==> config.mk <==
export PLATFORM = asap7
export DESIGN_NAME = delay_timer_sched
export DESIGN_NICKNAME = d
export VERILOG_FILES = /design/src/rtl/delay_timer_pkg.sv /design/src/rtl/delay_timer_sched_rr_arbiter.sv /design/src/rtl/delay_timer_sched.sv
export SDC_FILE = /design/constraint.sdc
export NUM_CORES = 1
export LEC_CHECK = 0
export BUFFER_PORTS_ARGS = -buffer_cell BUFx2_ASAP7_75t_R
export CORE_UTILIZATION = 55
export CORNER = BC
export CTS_CLUSTER_DIAMETER = 50
export DETAILED_ROUTE_END_ITERATION = 6
export GPL_TIMING_DRIVEN = 0
export PLACE_DENSITY = 0.93
export SYNTH_ARGS = -nofsm -noshare
export SYNTH_HDL_FRONTEND = slang
export SYNTH_SLANG_ARGS = --single-unit
==> constraint.sdc <==
# times in ps, capacitances in fF
create_clock -name clk -period 360 [get_ports clk]
set_input_delay 36 -clock clk [delete_from_list [all_inputs] [get_ports clk]]
set_output_delay 36 -clock clk [all_outputs]
set_load 3 [all_outputs]
==> src/rtl/delay_timer_pkg.sv <==
// Shared types for the delay_timer scheduler: FSM states, timer mode encodings
// and the completion-edge helper.
package delay_timer_pkg;

    typedef enum logic [2:0] {
        ST_IDLE = 3'd0,
        ST_LOAD = 3'd1,
        ST_ARM  = 3'd2,
        ST_WAIT = 3'd3,
        ST_DONE = 3'd4
    } dts_state_e;

    // Timer mode as {mode_a, mode_b}
    typedef logic [1:0] dt_mode_t;

    localparam dt_mode_t DT_MODE_RISE_A = 2'b00;
    localparam dt_mode_t DT_MODE_FALL_A = 2'b01;
    localparam dt_mode_t DT_MODE_RISE_B = 2'b10;
    localparam dt_mode_t DT_MODE_FALL_B = 2'b11;

    // True when the timer output signals completion with a rising edge
    function automatic logic dt_done_on_rise(input dt_mode_t mode);
        logic rise;
        rise = 1'b0;
        case (mode)
            DT_MODE_RISE_A, DT_MODE_RISE_B: rise = 1'b1;
            DT_MODE_FALL_A, DT_MODE_FALL_B: rise = 1'b0;
            default:                        rise = 1'b0;
        endcase
        return rise;
    endfunction

endpackage

==> src/rtl/delay_timer_sched_rr_arbiter.sv <==
// Combinational round-robin pick: lowest requesting index at or above ptr,
// wrapping past N-1 back to 0.
module rr_arbiter #(
    parameter int unsigned N = 4
) (
    input  logic [N-1:0]         req,
    input  logic [$clog2(N)-1:0] ptr,
    output logic [N-1:0]         gnt,
    output logic [$clog2(N)-1:0] gnt_idx
);

    localparam int unsigned IW = $clog2(N);

    function automatic logic [IW-1:0] wrap_add(input logic [IW-1:0] base, input int unsigned off);
        int unsigned sum;
        sum = 32'(base) + off;
        if (sum >= N) begin
            sum = sum - N;
        end
        return IW'(sum);
    endfunction

    logic          found;
    logic [IW-1:0] idx;

    always_comb begin
        gnt     = '0;
        gnt_idx = '0;
        found   = 1'b0;
        idx     = '0;
        for (int unsigned i = 0; i < N; i++) begin
            idx = wrap_add(ptr, i);
            if (!found && req[idx]) begin
                found      = 1'b1;
                gnt_idx    = idx;
                gnt[idx]   = 1'b1;
            end
        end
    end

endmodule

==> src/rtl/delay_timer_sched.sv <==
// Round-robin scheduler sharing one delay_timer among N_REQ requesters.
// Optional WAIT watchdog is compiled in with `define DTS_TIMEOUT_EN.
module delay_timer_sched
    import delay_timer_pkg::*;
#(
    parameter int unsigned N_REQ       = 4,
    parameter int unsigned DW          = 8,
    parameter int unsigned TRIG_W      = 2,
    parameter int unsigned TIMEOUT_CYC = 4096
) (
    input  logic                     clk,
    input  logic                     reset,
    input  logic [N_REQ-1:0]         req,
    input  logic [N_REQ*DW-1:0]      req_delay,
    input  logic [N_REQ*2-1:0]       req_mode,
    output logic [N_REQ-1:0]         ack,
    output logic                     busy,
    output logic [$clog2(N_REQ)-1:0] grant_id,
    output logic [DW-1:0]            tmr_wb,
    output logic                     tmr_mode_a,
    output logic                     tmr_mode_b,
    output logic                     tmr_trigger,
    input  logic                     tmr_delay_out,
    output logic                     timeout
);

    localparam int unsigned IW  = $clog2(N_REQ);
    localparam int unsigned TCW = $clog2(TRIG_W + 1);

    if (N_REQ < 2 || N_REQ > 8 || DW < 1 || TRIG_W < 1 || TIMEOUT_CYC < 1) begin : g_bad_param
        $error("delay_timer_sched: unsupported parameter value");
    end

    dts_state_e     state_q;
    dts_state_e     state_d;
    logic [IW-1:0]  rr_ptr;
    logic [IW-1:0]  rr_ptr_d;

    logic [N_REQ-1:0] arb_gnt;
    logic [IW-1:0]    arb_idx;
    logic             req_any;
    logic [DW-1:0]    sel_delay;
    dt_mode_t         sel_mode;

    logic [TCW-1:0]   trig_cnt;
    logic [TCW-1:0]   trig_cnt_d;

    logic             sync1;
    logic             sync2;
    logic             pre_lvl;
    logic             rise_q;
    logic             fall_q;
    logic             edge_hit;
    logic             wd_expire;

    dt_mode_t         tmr_mode;
    logic [N_REQ-1:0] ack_d;
    logic             busy_d;
    logic             trig_d;
    logic [IW-1:0]    grant_d;
    logic [DW-1:0]    wb_d;
    dt_mode_t         mode_d;

    rr_arbiter #(
        .N (N_REQ)
    ) u_arb (
        .req     (req),
        .ptr     (rr_ptr),
        .gnt     (arb_gnt),
        .gnt_idx (arb_idx)
    );

    assign req_any  = |arb_gnt;
    assign tmr_mode = {tmr_mode_a, tmr_mode_b};
    assign edge_hit = dt_done_on_rise(tmr_mode) ? rise_q : fall_q;

    // One-hot mux of the winning requester's delay and mode slices
    always_comb begin
        sel_delay = '0;
        sel_mode  = '0;
        for (int unsigned i = 0; i < N_REQ; i++) begin
            if (arb_gnt[i]) begin
                sel_delay = req_delay[i*DW +: DW];
                sel_mode  = req_mode[i*2 +: 2];
            end
        end
    end

    // Next-state and next-output logic
    always_comb begin
        state_d    = state_q;
        rr_ptr_d   = rr_ptr;
        trig_cnt_d = '0;
        grant_d    = grant_id;
        wb_d       = tmr_wb;
        mode_d     = tmr_mode;
        ack_d      = '0;
        busy_d     = 1'b0;
        trig_d     = 1'b0;

        case (state_q)
            ST_IDLE: begin
                if (req_any) begin
                    state_d = ST_LOAD;
                    grant_d = arb_idx;
                    wb_d    = sel_delay;
                    mode_d  = sel_mode;
                end
            end
            ST_LOAD: begin
                state_d = (tmr_wb == '0) ? ST_DONE : ST_ARM;
            end
            ST_ARM: begin
                trig_cnt_d = trig_cnt + TCW'(1);
                if (trig_cnt == TCW'(TRIG_W - 1)) begin
                    state_d = ST_WAIT;
                end
            end
            ST_WAIT: begin
                if (edge_hit || wd_expire) begin
                    state_d = ST_DONE;
                end
            end
            ST_DONE: begin
                state_d  = ST_IDLE;
                rr_ptr_d = (grant_id == IW'(N_REQ - 1)) ? '0 : grant_id + IW'(1);
            end
            default: begin
                state_d = ST_IDLE;
            end
        endcase

        if (state_d == ST_DONE) begin
            ack_d = N_REQ'(1) << grant_id;
        end
        busy_d = (state_d != ST_IDLE);
        trig_d = (state_d == ST_ARM);
    end

    // State register
    always_ff @(posedge clk or negedge reset) begin
        if (!reset) begin
            state_q <= ST_IDLE;
        end else begin
            state_q <= state_d;
        end
    end

    // Registered outputs, capture registers and trigger counter
    always_ff @(posedge clk or negedge reset) begin
        if (!reset) begin
            rr_ptr      <= '0;
            trig_cnt    <= '0;
            grant_id    <= '0;
            tmr_wb      <= '0;
            tmr_mode_a  <= 1'b0;
            tmr_mode_b  <= 1'b0;
            tmr_trigger <= 1'b0;
            ack         <= '0;
            busy        <= 1'b0;
        end else begin
            rr_ptr      <= rr_ptr_d;
            trig_cnt    <= trig_cnt_d;
            grant_id    <= grant_d;
            tmr_wb      <= wb_d;
            tmr_mode_a  <= mode_d[1];
            tmr_mode_b  <= mode_d[0];
            tmr_trigger <= trig_d;
            ack         <= ack_d;
            busy        <= busy_d;
        end
    end

    // delay_out synchronizer; edges are only recorded while waiting so
    // anything that happened during ARM cannot complete the transaction
    always_ff @(posedge clk or negedge reset) begin
        if (!reset) begin
            sync1   <= 1'b0;
            sync2   <= 1'b0;
            pre_lvl <= 1'b0;
            rise_q  <= 1'b0;
            fall_q  <= 1'b0;
        end else begin
            sync1   <= tmr_delay_out;
            sync2   <= sync1;
            pre_lvl <= sync2;
            rise_q  <= (state_q == ST_WAIT) && sync2 && !pre_lvl;
            fall_q  <= (state_q == ST_WAIT) && !sync2 && pre_lvl;
        end
    end

`ifdef DTS_TIMEOUT_EN
    localparam int unsigned WDW = $clog2(TIMEOUT_CYC + 1);

    logic [WDW-1:0] wd_cnt;

    assign wd_expire = (state_q == ST_WAIT) && (wd_cnt == WDW'(TIMEOUT_CYC - 1));

    // Watchdog counts WAIT cycles and is held at zero elsewhere
    always_ff @(posedge clk or negedge reset) begin
        if (!reset) begin
            wd_cnt  <= '0;
            timeout <= 1'b0;
        end else begin
            wd_cnt  <= (state_q == ST_WAIT) ? wd_cnt + WDW'(1) : '0;
            timeout <= wd_expire;
        end
    end
`else
    assign wd_expire = 1'b0;
    assign timeout   = 1'b0;
`endif

endmodule

## After elaboration in Yosys (flattened, before gate mapping)

Cells that the tools add are included.
W data, S select, Z words.

| cells by class | value |
|---|---|
| $add $sub $neg | 9 |
| $lt $le $gt $ge | 12 |
| equality and inequality tests | 11 |
| shift operators | 1 |
| muxes and demuxes | 49 |
| bitwise operators | 3 |
| reduce and logical (&&, ||, !) cells | 24 |

Operator list:

| kind | count |
|---|---|
| $mux W8 | 4 |
| $mux W2 | 14 |
| $mux W4 | 5 |
| $lt A2 B3 Y1 const B | 4 |
| $mux W1 | 12 |
| $mux W3 | 4 |
| $or A4 B4 Y4 | 3 |
| $pmux W3 S4 | 1 |
| $logic_and A1 B1 Y1 | 11 |
| $eq A3 B2 Y1 const B | 3 |
| $ge A3 B3 Y1 const B | 3 |
| $bmux W1 S2 | 4 |
| $demux W1 S2 | 4 |
| $ge A2 B1 Y1 const B | 4 |
| $logic_not A8 Y1 | 1 |
| $sub A2 B1 Y2 const B | 4 |
| $add A2 B2 Y3 const B | 2 |
| $eq A2 B2 Y1 const B | 3 |
| $eq A3 B3 Y1 const B | 2 |
| $logic_not A1 Y1 | 5 |
| $add A2 B1 Y2 const B | 2 |
| $eq A2 B1 Y1 const B | 2 |
| $reduce_or A2 Y1 | 2 |
| $reduce_or A4 Y1 | 1 |
| other kinds (9) | 9 |

| word-level totals | value |
|---|---|
| register bits | 30 |
| bits of input ports | 47 |
| output and inout bits | 19 |

## Depth between registers and ports, before layout

Gate-level depths: netlist of the first run.

| logic depth | value |
|---|---|
| depth in word-level cells | 19 |
| mapped depth | 7 |

## By module

From an unflattened synthesis of the first run, not the netlist that was laid out.

| second synthesis, totals | value |
|---|---|
| cell total of the unflattened synthesis | 195 |
| area, all modules | 26.929 sq um |

Modules (own cells, without submodules):

| module | times used | cells each | area an instance (sq um) | seq. area each (sq um) |
|---|---|---|---|---|
| delay_timer_sched | 1 | 163 | 23.430 | 11.372 |
| rr_arbiter | 1 | 32 | 3.499 | 0.000 |

## Least setup slack after synthesis of the first run

OpenSTA, ideal clock, no wires.

| timing | value |
|---|---|
| kind | reg-to-reg |
| start | register tmr_wb[5] |
| end | register ack[2] |
| library setup time | 14.8 ps |
| arrival time | 161.3 ps |
| path slack | 183.9 ps |
| cell stages (with the launch flop) | 7 |
| clock period less this slack | 176.1 ps |
| cells stage by stage | DFFASRHQNx1 AND4x1 AND5x1 AND4x1 AO21x1 BUFx6f AND3x2 |

| between the ends | value |
|---|---|
| word-level cells in the longest chain between the ends | 5 |

RTL lines:

| item | RTL line | text |
|---|---|---|
| start: declaration | delay_timer_sched.sv:19 | `output logic [DW-1:0] tmr_wb,` |
| start signal: assignment | delay_timer_sched.sv:165 | `tmr_wb <= wb_d;` |
| $logic_not A8 Y1 | delay_timer_sched.sv:111 | `state_d = (tmr_wb == '0) ? ST_DONE : ST_ARM;` |
| $mux W3 | delay_timer_sched.sv:111 |  |
| $pmux W3 S4 | delay_timer_sched.sv:101 | `case (state_q)` |
| via state_d[2] | delay_timer_sched.sv:35 | `dts_state_e state_d;` |
| $eq A3 B3 Y1 | delay_timer_sched.sv:133 | `if (state_d == ST_DONE) begin` |
| $mux W4 | delay_timer_sched.sv:133 |  |
| via ack_d[2] | delay_timer_sched.sv:57 | `logic [N_REQ-1:0] ack_d;` |
| end signal: assignment | delay_timer_sched.sv:169 | `ack <= ack_d;` |
| end: declaration | delay_timer_sched.sv:16 | `output logic [N_REQ-1:0] ack,` |

The timed path passes the listed nets, and every way through them passes these cells.
A chain may end at the register's enable or synchronous reset.

## Worst setup path in the final report of the first run

| timing | value |
|---|---|
| start | register rr_ptr[1] |
| end | register tmr_wb[0] |

| between the ends | value |
|---|---|
| word-level cells in the longest chain between the ends | 18 |

RTL lines:

| item | RTL line | text |
|---|---|---|
| start: declaration | delay_timer_sched.sv:36 | `logic [IW-1:0] rr_ptr;` |
| start signal: assignment | delay_timer_sched.sv:162 | `rr_ptr <= rr_ptr_d;` |
| branches (longest 13 deep; another with $add A2 B1 Y3) | -- |  |
| $mux W4 (*) | delay_timer_sched_rr_arbiter.sv:33 | `if (!found && req[idx]) begin` |
| $mux W8 (4 in a row) | delay_timer_sched.sv:82 | `if (arb_gnt[i]) begin` |

Mark *: on every way between the ends. The select of a mux whose other input is x is not followed.

==> flow_summary.yaml, run 1 <==
sta:
  whs_ps: 9.64
  rsz0062_at_grt: "false"
  slew_violations: 0
  finClkSkew_ps: 2.91
  tightest_slew_ps: 102
  setup_tns_ps: 0
  hold_viol_final: 0
  max_slew_margin_pct: 68.1
  timing.final.crit_period_ps: 189
  setup_viol: 0
  post-route-period-util_pct: 52.4
  layout_setup_ws_ps: 171
  clock.fmax_mhz: 5300
cells_and_area:
  antenna_cells: 0
  multi_input_area_um2: 11.1
  area_growth_pct: 32.8
  fill_cells: 221
  fin_cells: 331
  num-nets-final: 329
  drive_above_1_share_pct: 45.2
  seq_area_um2: 11.4
synth:
  synth_area_um2: 25.2
  synthArstFlopShare_pct: 100
  synth_area_leaders: "DFFASRHQNx1, OA21x2, AO21x1, AO221x1, AND2x2"
  synth_top_area_share_pct: 45.2
  synth_top_cells_by_count: "DFFASRHQNx1, INVx1, AO21x1"
  netlist_instances: 181
  postSynthAreaPerCell_um2: 0.139
  yosysTopAreaCell: "DFFASRHQNx1"
  yosysWarningCount: 1
  ys_ff_latch: 30
  seq_area_frac_synth_pct: 45.2
  ys_types: 28
  yosys_most_used_dff: "DFFASRHQNx1"
  yosysMostFrequentCell: "DFFASRHQNx1"
global_routing:
  grt_pass1_wl_um: 860
  grt_overflow_total: 0
  grt_max_degree: 31
  grt_pass1_vias: 2027
  m2_usage_pct: 16.5
  use_m3_pct: 17.1
  gr-usage-all-layers_pct: 8.61
  use_m4_pct: 4.24
  grt_busiest_layer: "M3"
floorplanning:
  dieArea_um2: 76.8
  die_x_um: 8.76
  std_cell_rows: 24
  start_util_pct: 58.0
  core_um2: 43.4
  die_h_um: 8.76
  ios: 66
route:
  drt_iter0_markers: 75
  routed_via_density: 6.20
  dr.pass1.iters: 2
  vias: 2052
  drc: 0
  wire_per_inst_um: 1.56
  routed_wl_um: 515
  ant_nets: 0
place:
  dpl_worst_slack_ps: 176
  port_buffers: 64
  dp_hpwl_um: 418
  gp_congestion: 0.497
  placed_cells: 322
min_path:
  min_from: "tmr_delay_out"
  hold_end: "sync1"
  hp-class: "in -> reg"
  whs_path_depth: 2
cts:
  root_buffer: "BUFx2"
  h-tree-depth: 2
  cts.clk_slew.worst_paths_ps: 20
  cts_tree: "done"
  cts_hold_buf: 1
  numCtsBuffers: 5
  clk_latency_ps: 36
  clk_path_buf_depth: 2
  cts_setup_buffers: 0
  cts_repair_resize_count: 0
  clock-sinks: 30
critical_path:
  rr_startpoint: "rr_ptr[1]"
  setup.worst_path.end_class: "flop"
  reg2reg_to: "tmr_wb[0]"
  arrival_ps: 220
  r2r_slack_ps: 171
  crit_fanout: 10
  critPathKind: "reg -> reg"
  reg2regPathDepth: 7
  worst_setup_path_start_kind: "flop"
  crit_required_ps: 392
run:
  cap_violations: 0
pwr:
  power_leakage_nw: 15.9
  powerDensity_mw_per_mm2: 21800
  ir_worst_vdd_mv: 4.35
run_status:
  status: "finished, final reports clean"
==> per-stage QoR <==
stage | total power [mW] | cell area, um^2 | util, %
after floorplan | 0.556 | 26.4 | -
after global placement | 0.630 | 32.5 | 74.9
after detailed placement | 0.636 | 32.5 | 74.9
after CTS | 0.728 | 33.4 | 77.0
after global routing | 0.750 | 33.4 | 77.0
final | 0.728 | 33.4 | 77.0
==> placed cells by master (no fill, tap or decap), types with 4 or more instances in the layout <==
cell          n
AND2x2       15
AND3x1        6
AND3x2        4
AO21x1       17
AO221x1      10
AO32x1       11
BUFx2        80
BUFx6f        4
DFFASRHQNx1  30
INVx1        29
OA21x2       15
OR3x1         5
TIEHIx1      30
==> kinds of logic (layout without fill, tap and decap cells) <==
| kind of cell | after synthesis | after routing | synth area share (%) |
|---|---|---|---|
| other cells | 2 | 31 | 0.348 |
| flops | 30 | 30 | 45.2 |
| xor+xnor | 3 | 3 | 1.91 |
| simple gates | 41 | 41 | 15.1 |
| buf+inv | 44 | 117 | 10.5 |
| compound gates | 61 | 61 | 26.9 |
==> flip-flops by register name, indices dropped and copies added, names as in the netlist <==
name and cells:
tmr_wb 8, ack 4, state_q 3, grant_id 2, rr_ptr 2, trig_cnt 2
busy 1, fall_q 1, pre_lvl 1, rise_q 1, sync1 1, sync2 1
tmr_mode_a 1, tmr_mode_b 1, tmr_trigger 1
==> layer usage <==
metal,routed length (um),part of all wire [%]
M7,0,0
M6,0,0
M5,33,6.4
M4,72,14
M3,251,49
M2,158,31
==> worst max-delay path by stage <==
stage | start | end
global placement | rr_ptr[1] | tmr_wb[4]
detailed placement | tmr_wb[3] | ack[3]
finish | rr_ptr[1] | tmr_wb[0]
floorplan | tmr_wb[5] | ack[2]
CTS | tmr_wb[5] | ack[0]
global route | rr_ptr[1] | tmr_wb[0]
==> where the power goes <==
group | leakage (nW) | switching [mW] | internal (mW)
clock | 0.641 | 0.0403 | 0.0532
combinational | 11.8 | 0.201 | 0.214
sequential | 3.43 | 0.0340 | 0.185
total | 15.9 | 0.275 | 0.453
==> area by class of cell <==
type | count | area share (%)
buffer | 14 | 3.97
clock buffer | 8 | 2.53
inverter | 30 | 3.97
multi-input combinational | 105 | 33.1
sequential | 30 | 34.0
tap | 48 | 4.19
tie | 31 | 4.06
timing repair buffer | 65 | 14.2
==> worst max-delay path, stage by stage, from the launching register on <==
cell and delay (ps):
DFFASRHQNx1 45, BUFx6f 17, AO21x1 15, AOI221x1 21, BUFx6f 22, AO32x1 22
AO221x1 23, OA21x2 17
Power figures use the tool's default switching activity.
==> run 2: changes to the inputs <==
--- a/config.mk
+++ b/config.mk
@@ -6,12 +6,12 @@
 export NUM_CORES = 1
 export LEC_CHECK = 0
 export BUFFER_PORTS_ARGS = -buffer_cell BUFx2_ASAP7_75t_R
-export CORE_UTILIZATION = 55
+export CORE_UTILIZATION = 46
 export CORNER = BC
 export CTS_CLUSTER_DIAMETER = 50
 export DETAILED_ROUTE_END_ITERATION = 6
 export GPL_TIMING_DRIVEN = 0
-export PLACE_DENSITY = 0.93
+export PLACE_DENSITY = 0.84
 export SYNTH_ARGS = -nofsm -noshare
 export SYNTH_HDL_FRONTEND = slang
 export SYNTH_SLANG_ARGS = --single-unit
==> constraint.sdc (replaced) <==
# times in ps, capacitances in fF
create_clock -name clk -period 170 [get_ports clk]
set_input_delay 17 -clock clk [delete_from_list [all_inputs] [get_ports clk]]
set_output_delay 17 -clock clk [all_outputs]
set_load 3 [all_outputs]
==> run 2 against run 1 <==
The run now ends with negative setup slack unresolved. Largest cell class unchanged. Combinational power rose by 120%. Cell area rose by 3.1%. Register-to-register slack got worse by 190 ps. First-iteration DRC count fell by 41%. Sequential power rose by 110%. Utilization fell by 13 points. Clock-buffer cell count did not move. Cell count rose by 4.2%. Clock skew rose by 0.28 ps. Worst setup slack got worse by 190 ps. Routed wire length rose by 6.4%.
==> flow_summary.yaml, run 2 (synthesized netlist as in run 1, its figures left out) <==
pwr:
  power_frac_seq_pct: 28.9
  power_leakage_nw: 16.6
  clock_power_share_pct: 12.7
  p_int_uw: 994
  p_sw_uw: 595
  sw_frac_of_total_pct: 37.5
  p_comb_share_pct: 58.4
  fin_total_pwr_mw: 1.59
  ir_worst_vdd_mv: 8.89
  powerDensity_mw_per_mm2: 46200
route:
  dr.pass1.iters: 4
  ant_nets: 0
  drc: 0
  vias: 2147
  routed_via_density: 6.22
  wire_per_inst_um: 1.59
  drt_iter0_markers: 44
  routed_wl_um: 548
floorplanning:
  std_cell_rows: 27
  dieArea_um2: 88.3
  ios: 66
  die_h_um: 9.40
  start_util_pct: 47.0
  core_um2: 53.5
  die_x_um: 9.40
critical_path:
  startpoint: "rr_ptr[1]"
  crit_top_cell: "BUFx6f"
  r2r_slack_ps: -18
  reg2regPathDepth: 7
  path_cells: "BUFx6f -> AO21x1 -> AOI221x1 -> BUFx6f -> AO32x1 -> AO221x1 -> OA21x2"
  setup.worst_path.end_class: "flop"
  critPathMaxStageDelay_ps: 45
  crit_required_ps: 202
  reg2reg_to: "tmr_wb[4]"
  arrival_ps: 220
  crit_slowest_cell: "DFFASRHQNx1"
  critPathKind: "reg -> reg"
  crit_fanout: 9
  worst_setup_path_start_kind: "flop"
  rr_startpoint: "rr_ptr[1]"
sta:
  max_slew_margin_pct: 70.3
  tightest_slew_ps: 95.1
  setup_viol: 16
  layout_setup_ws_ps: -17.8
  timing.final.crit_period_ps: 188
  slew_violations: 0
  finClkSkew_ps: 3.20
  post-route-period-util_pct: 110
  hold_viol_final: 0
  clock.fmax_mhz: 5320
  rsz0062_at_grt: "true"
cells_and_area:
  drive_above_1_share_pct: 47.4
  largest-register: "tmr_wb"
  antenna_cells: 0
  final_common_cell: "BUFx2"
  num-nets-final: 337
  fin_cells: 345
  final_cell_mix: "BUFx2, DFFASRHQNx1, TIEHIx1"
  largest_reg_flops: 8
  reg.largest.list: "tmr_wb: 8 flops, ack: 4 flops, state_q: 3 flops"
  area_growth_pct: 36.8
  post-route-util_pct: 64.3
min_path:
  hp-class: "in -> async"
global_routing:
  grt_pass1_vias: 1991
  grt_pass1_wl_um: 874
  gr-usage-all-layers_pct: 7.77
  grt_max_degree: 31
  grt_overflow_total: 0
cts:
  cts.clk_slew.worst_paths_ps: 21
  clock-sinks: 30
  clk_path_buf_depth: 2
  cts_tree: "done"
  root_buffer: "BUFx2"
  h-tree-depth: 2
  clk_latency_ps: 36
  numCtsBuffers: 5
place:
  dp_hpwl_um: 430
  port_buffers: 64
  gp_congestion: 0.534
  placed_cells: 328
run_status:
  violations: "negative setup slack"
  status: "finished with violations"
run:
  cap_violations: 0
## run 2: changes by cell type in the layout (fill, tap and decap cells not counted)
| cell | before | now |
|---|---|---|
| AO21x1 | 17 | 16 |
| AO21x2 | 0 | 1 |
| BUFx3 | 1 | 7 |
| BUFx6f | 4 | 6 |
| INVx1 | 29 | 28 |
| INVx2 | 1 | 2 |
## run 2: timing repair
action	in CTS	in global routing
resized for setup	10	2
endpoints found under the setup margin	15	17
endpoints found under the hold margin	31	0
setup buffers	4	0
pin swaps	3	7
cloned	1	1
hold buffers	4	0
## run 2: worst max-delay path, delay by kind of cell (launching register included)
family,cells,cell delay [ps]
buf+inv,2,38
compound gates,5,100
flops,1,45
## run 2: worst max-delay path by stage
| stage | end | cells past startpoint |
|---|---|---|
| 6_report | tmr_wb[4] | 7 |
| 5_1_grt | tmr_wb[4] | 7 |
| 4_1_cts | tmr_wb[1] | 7 |
| 3_5_place_dp | tmr_wb[1] | 7 |
| 3_3_place_gp | tmr_wb[0] | 7 |
| 2_1_floorplan | tmr_wb[0] | 7 |
## run 2: power by group through the flow
stage | registers (mW) | logic (mW) | clock network, mW
after floorplan | 0.459 | 0.718 | 0
after global placement | 0.466 | 0.871 | 0
after detailed placement | 0.468 | 0.879 | 0
after CTS | 0.460 | 0.919 | 0.204
after global routing | 0.466 | 0.965 | 0.211
final | 0.460 | 0.928 | 0.202
## run 2: cell type report
class,count,area [um^2]
multi-input cells,105,11.1
well taps,54,1.57
plain buffers,13,1.34
repair buffers,74,5.54
inverters,30,1.34
clock buffers,8,0.846
flip-flops and latches,30,11.4
tie cells,31,1.36
fillers,283,19.1
## run 2: stage by stage
stage	hold slack (ps)	worst slack (ps)	TNS [ps]	instance area, um^2
3_3_place_gp	18.2	-12.4	-134	32.7
3_5_place_dp	18.3	-13.6	-148	32.7
2_1_floorplan	0.0965	-2.95	-31.6	26.4
5_1_grt	5.18	-22.4	-224	34.4
6_report	2.24	-17.8	-141	34.4
4_1_cts	4.43	-16.0	-140	34.3
## run 2: metal layers
layer,routed length [um],GRT usage (%),vias to the layer above
M7,0,0,-
M6,0,0,0
M5,43,3.85,0
M4,69,3.21,49
M3,259,15.3,185
M2,176,15.8,1099
M1,-,-,814
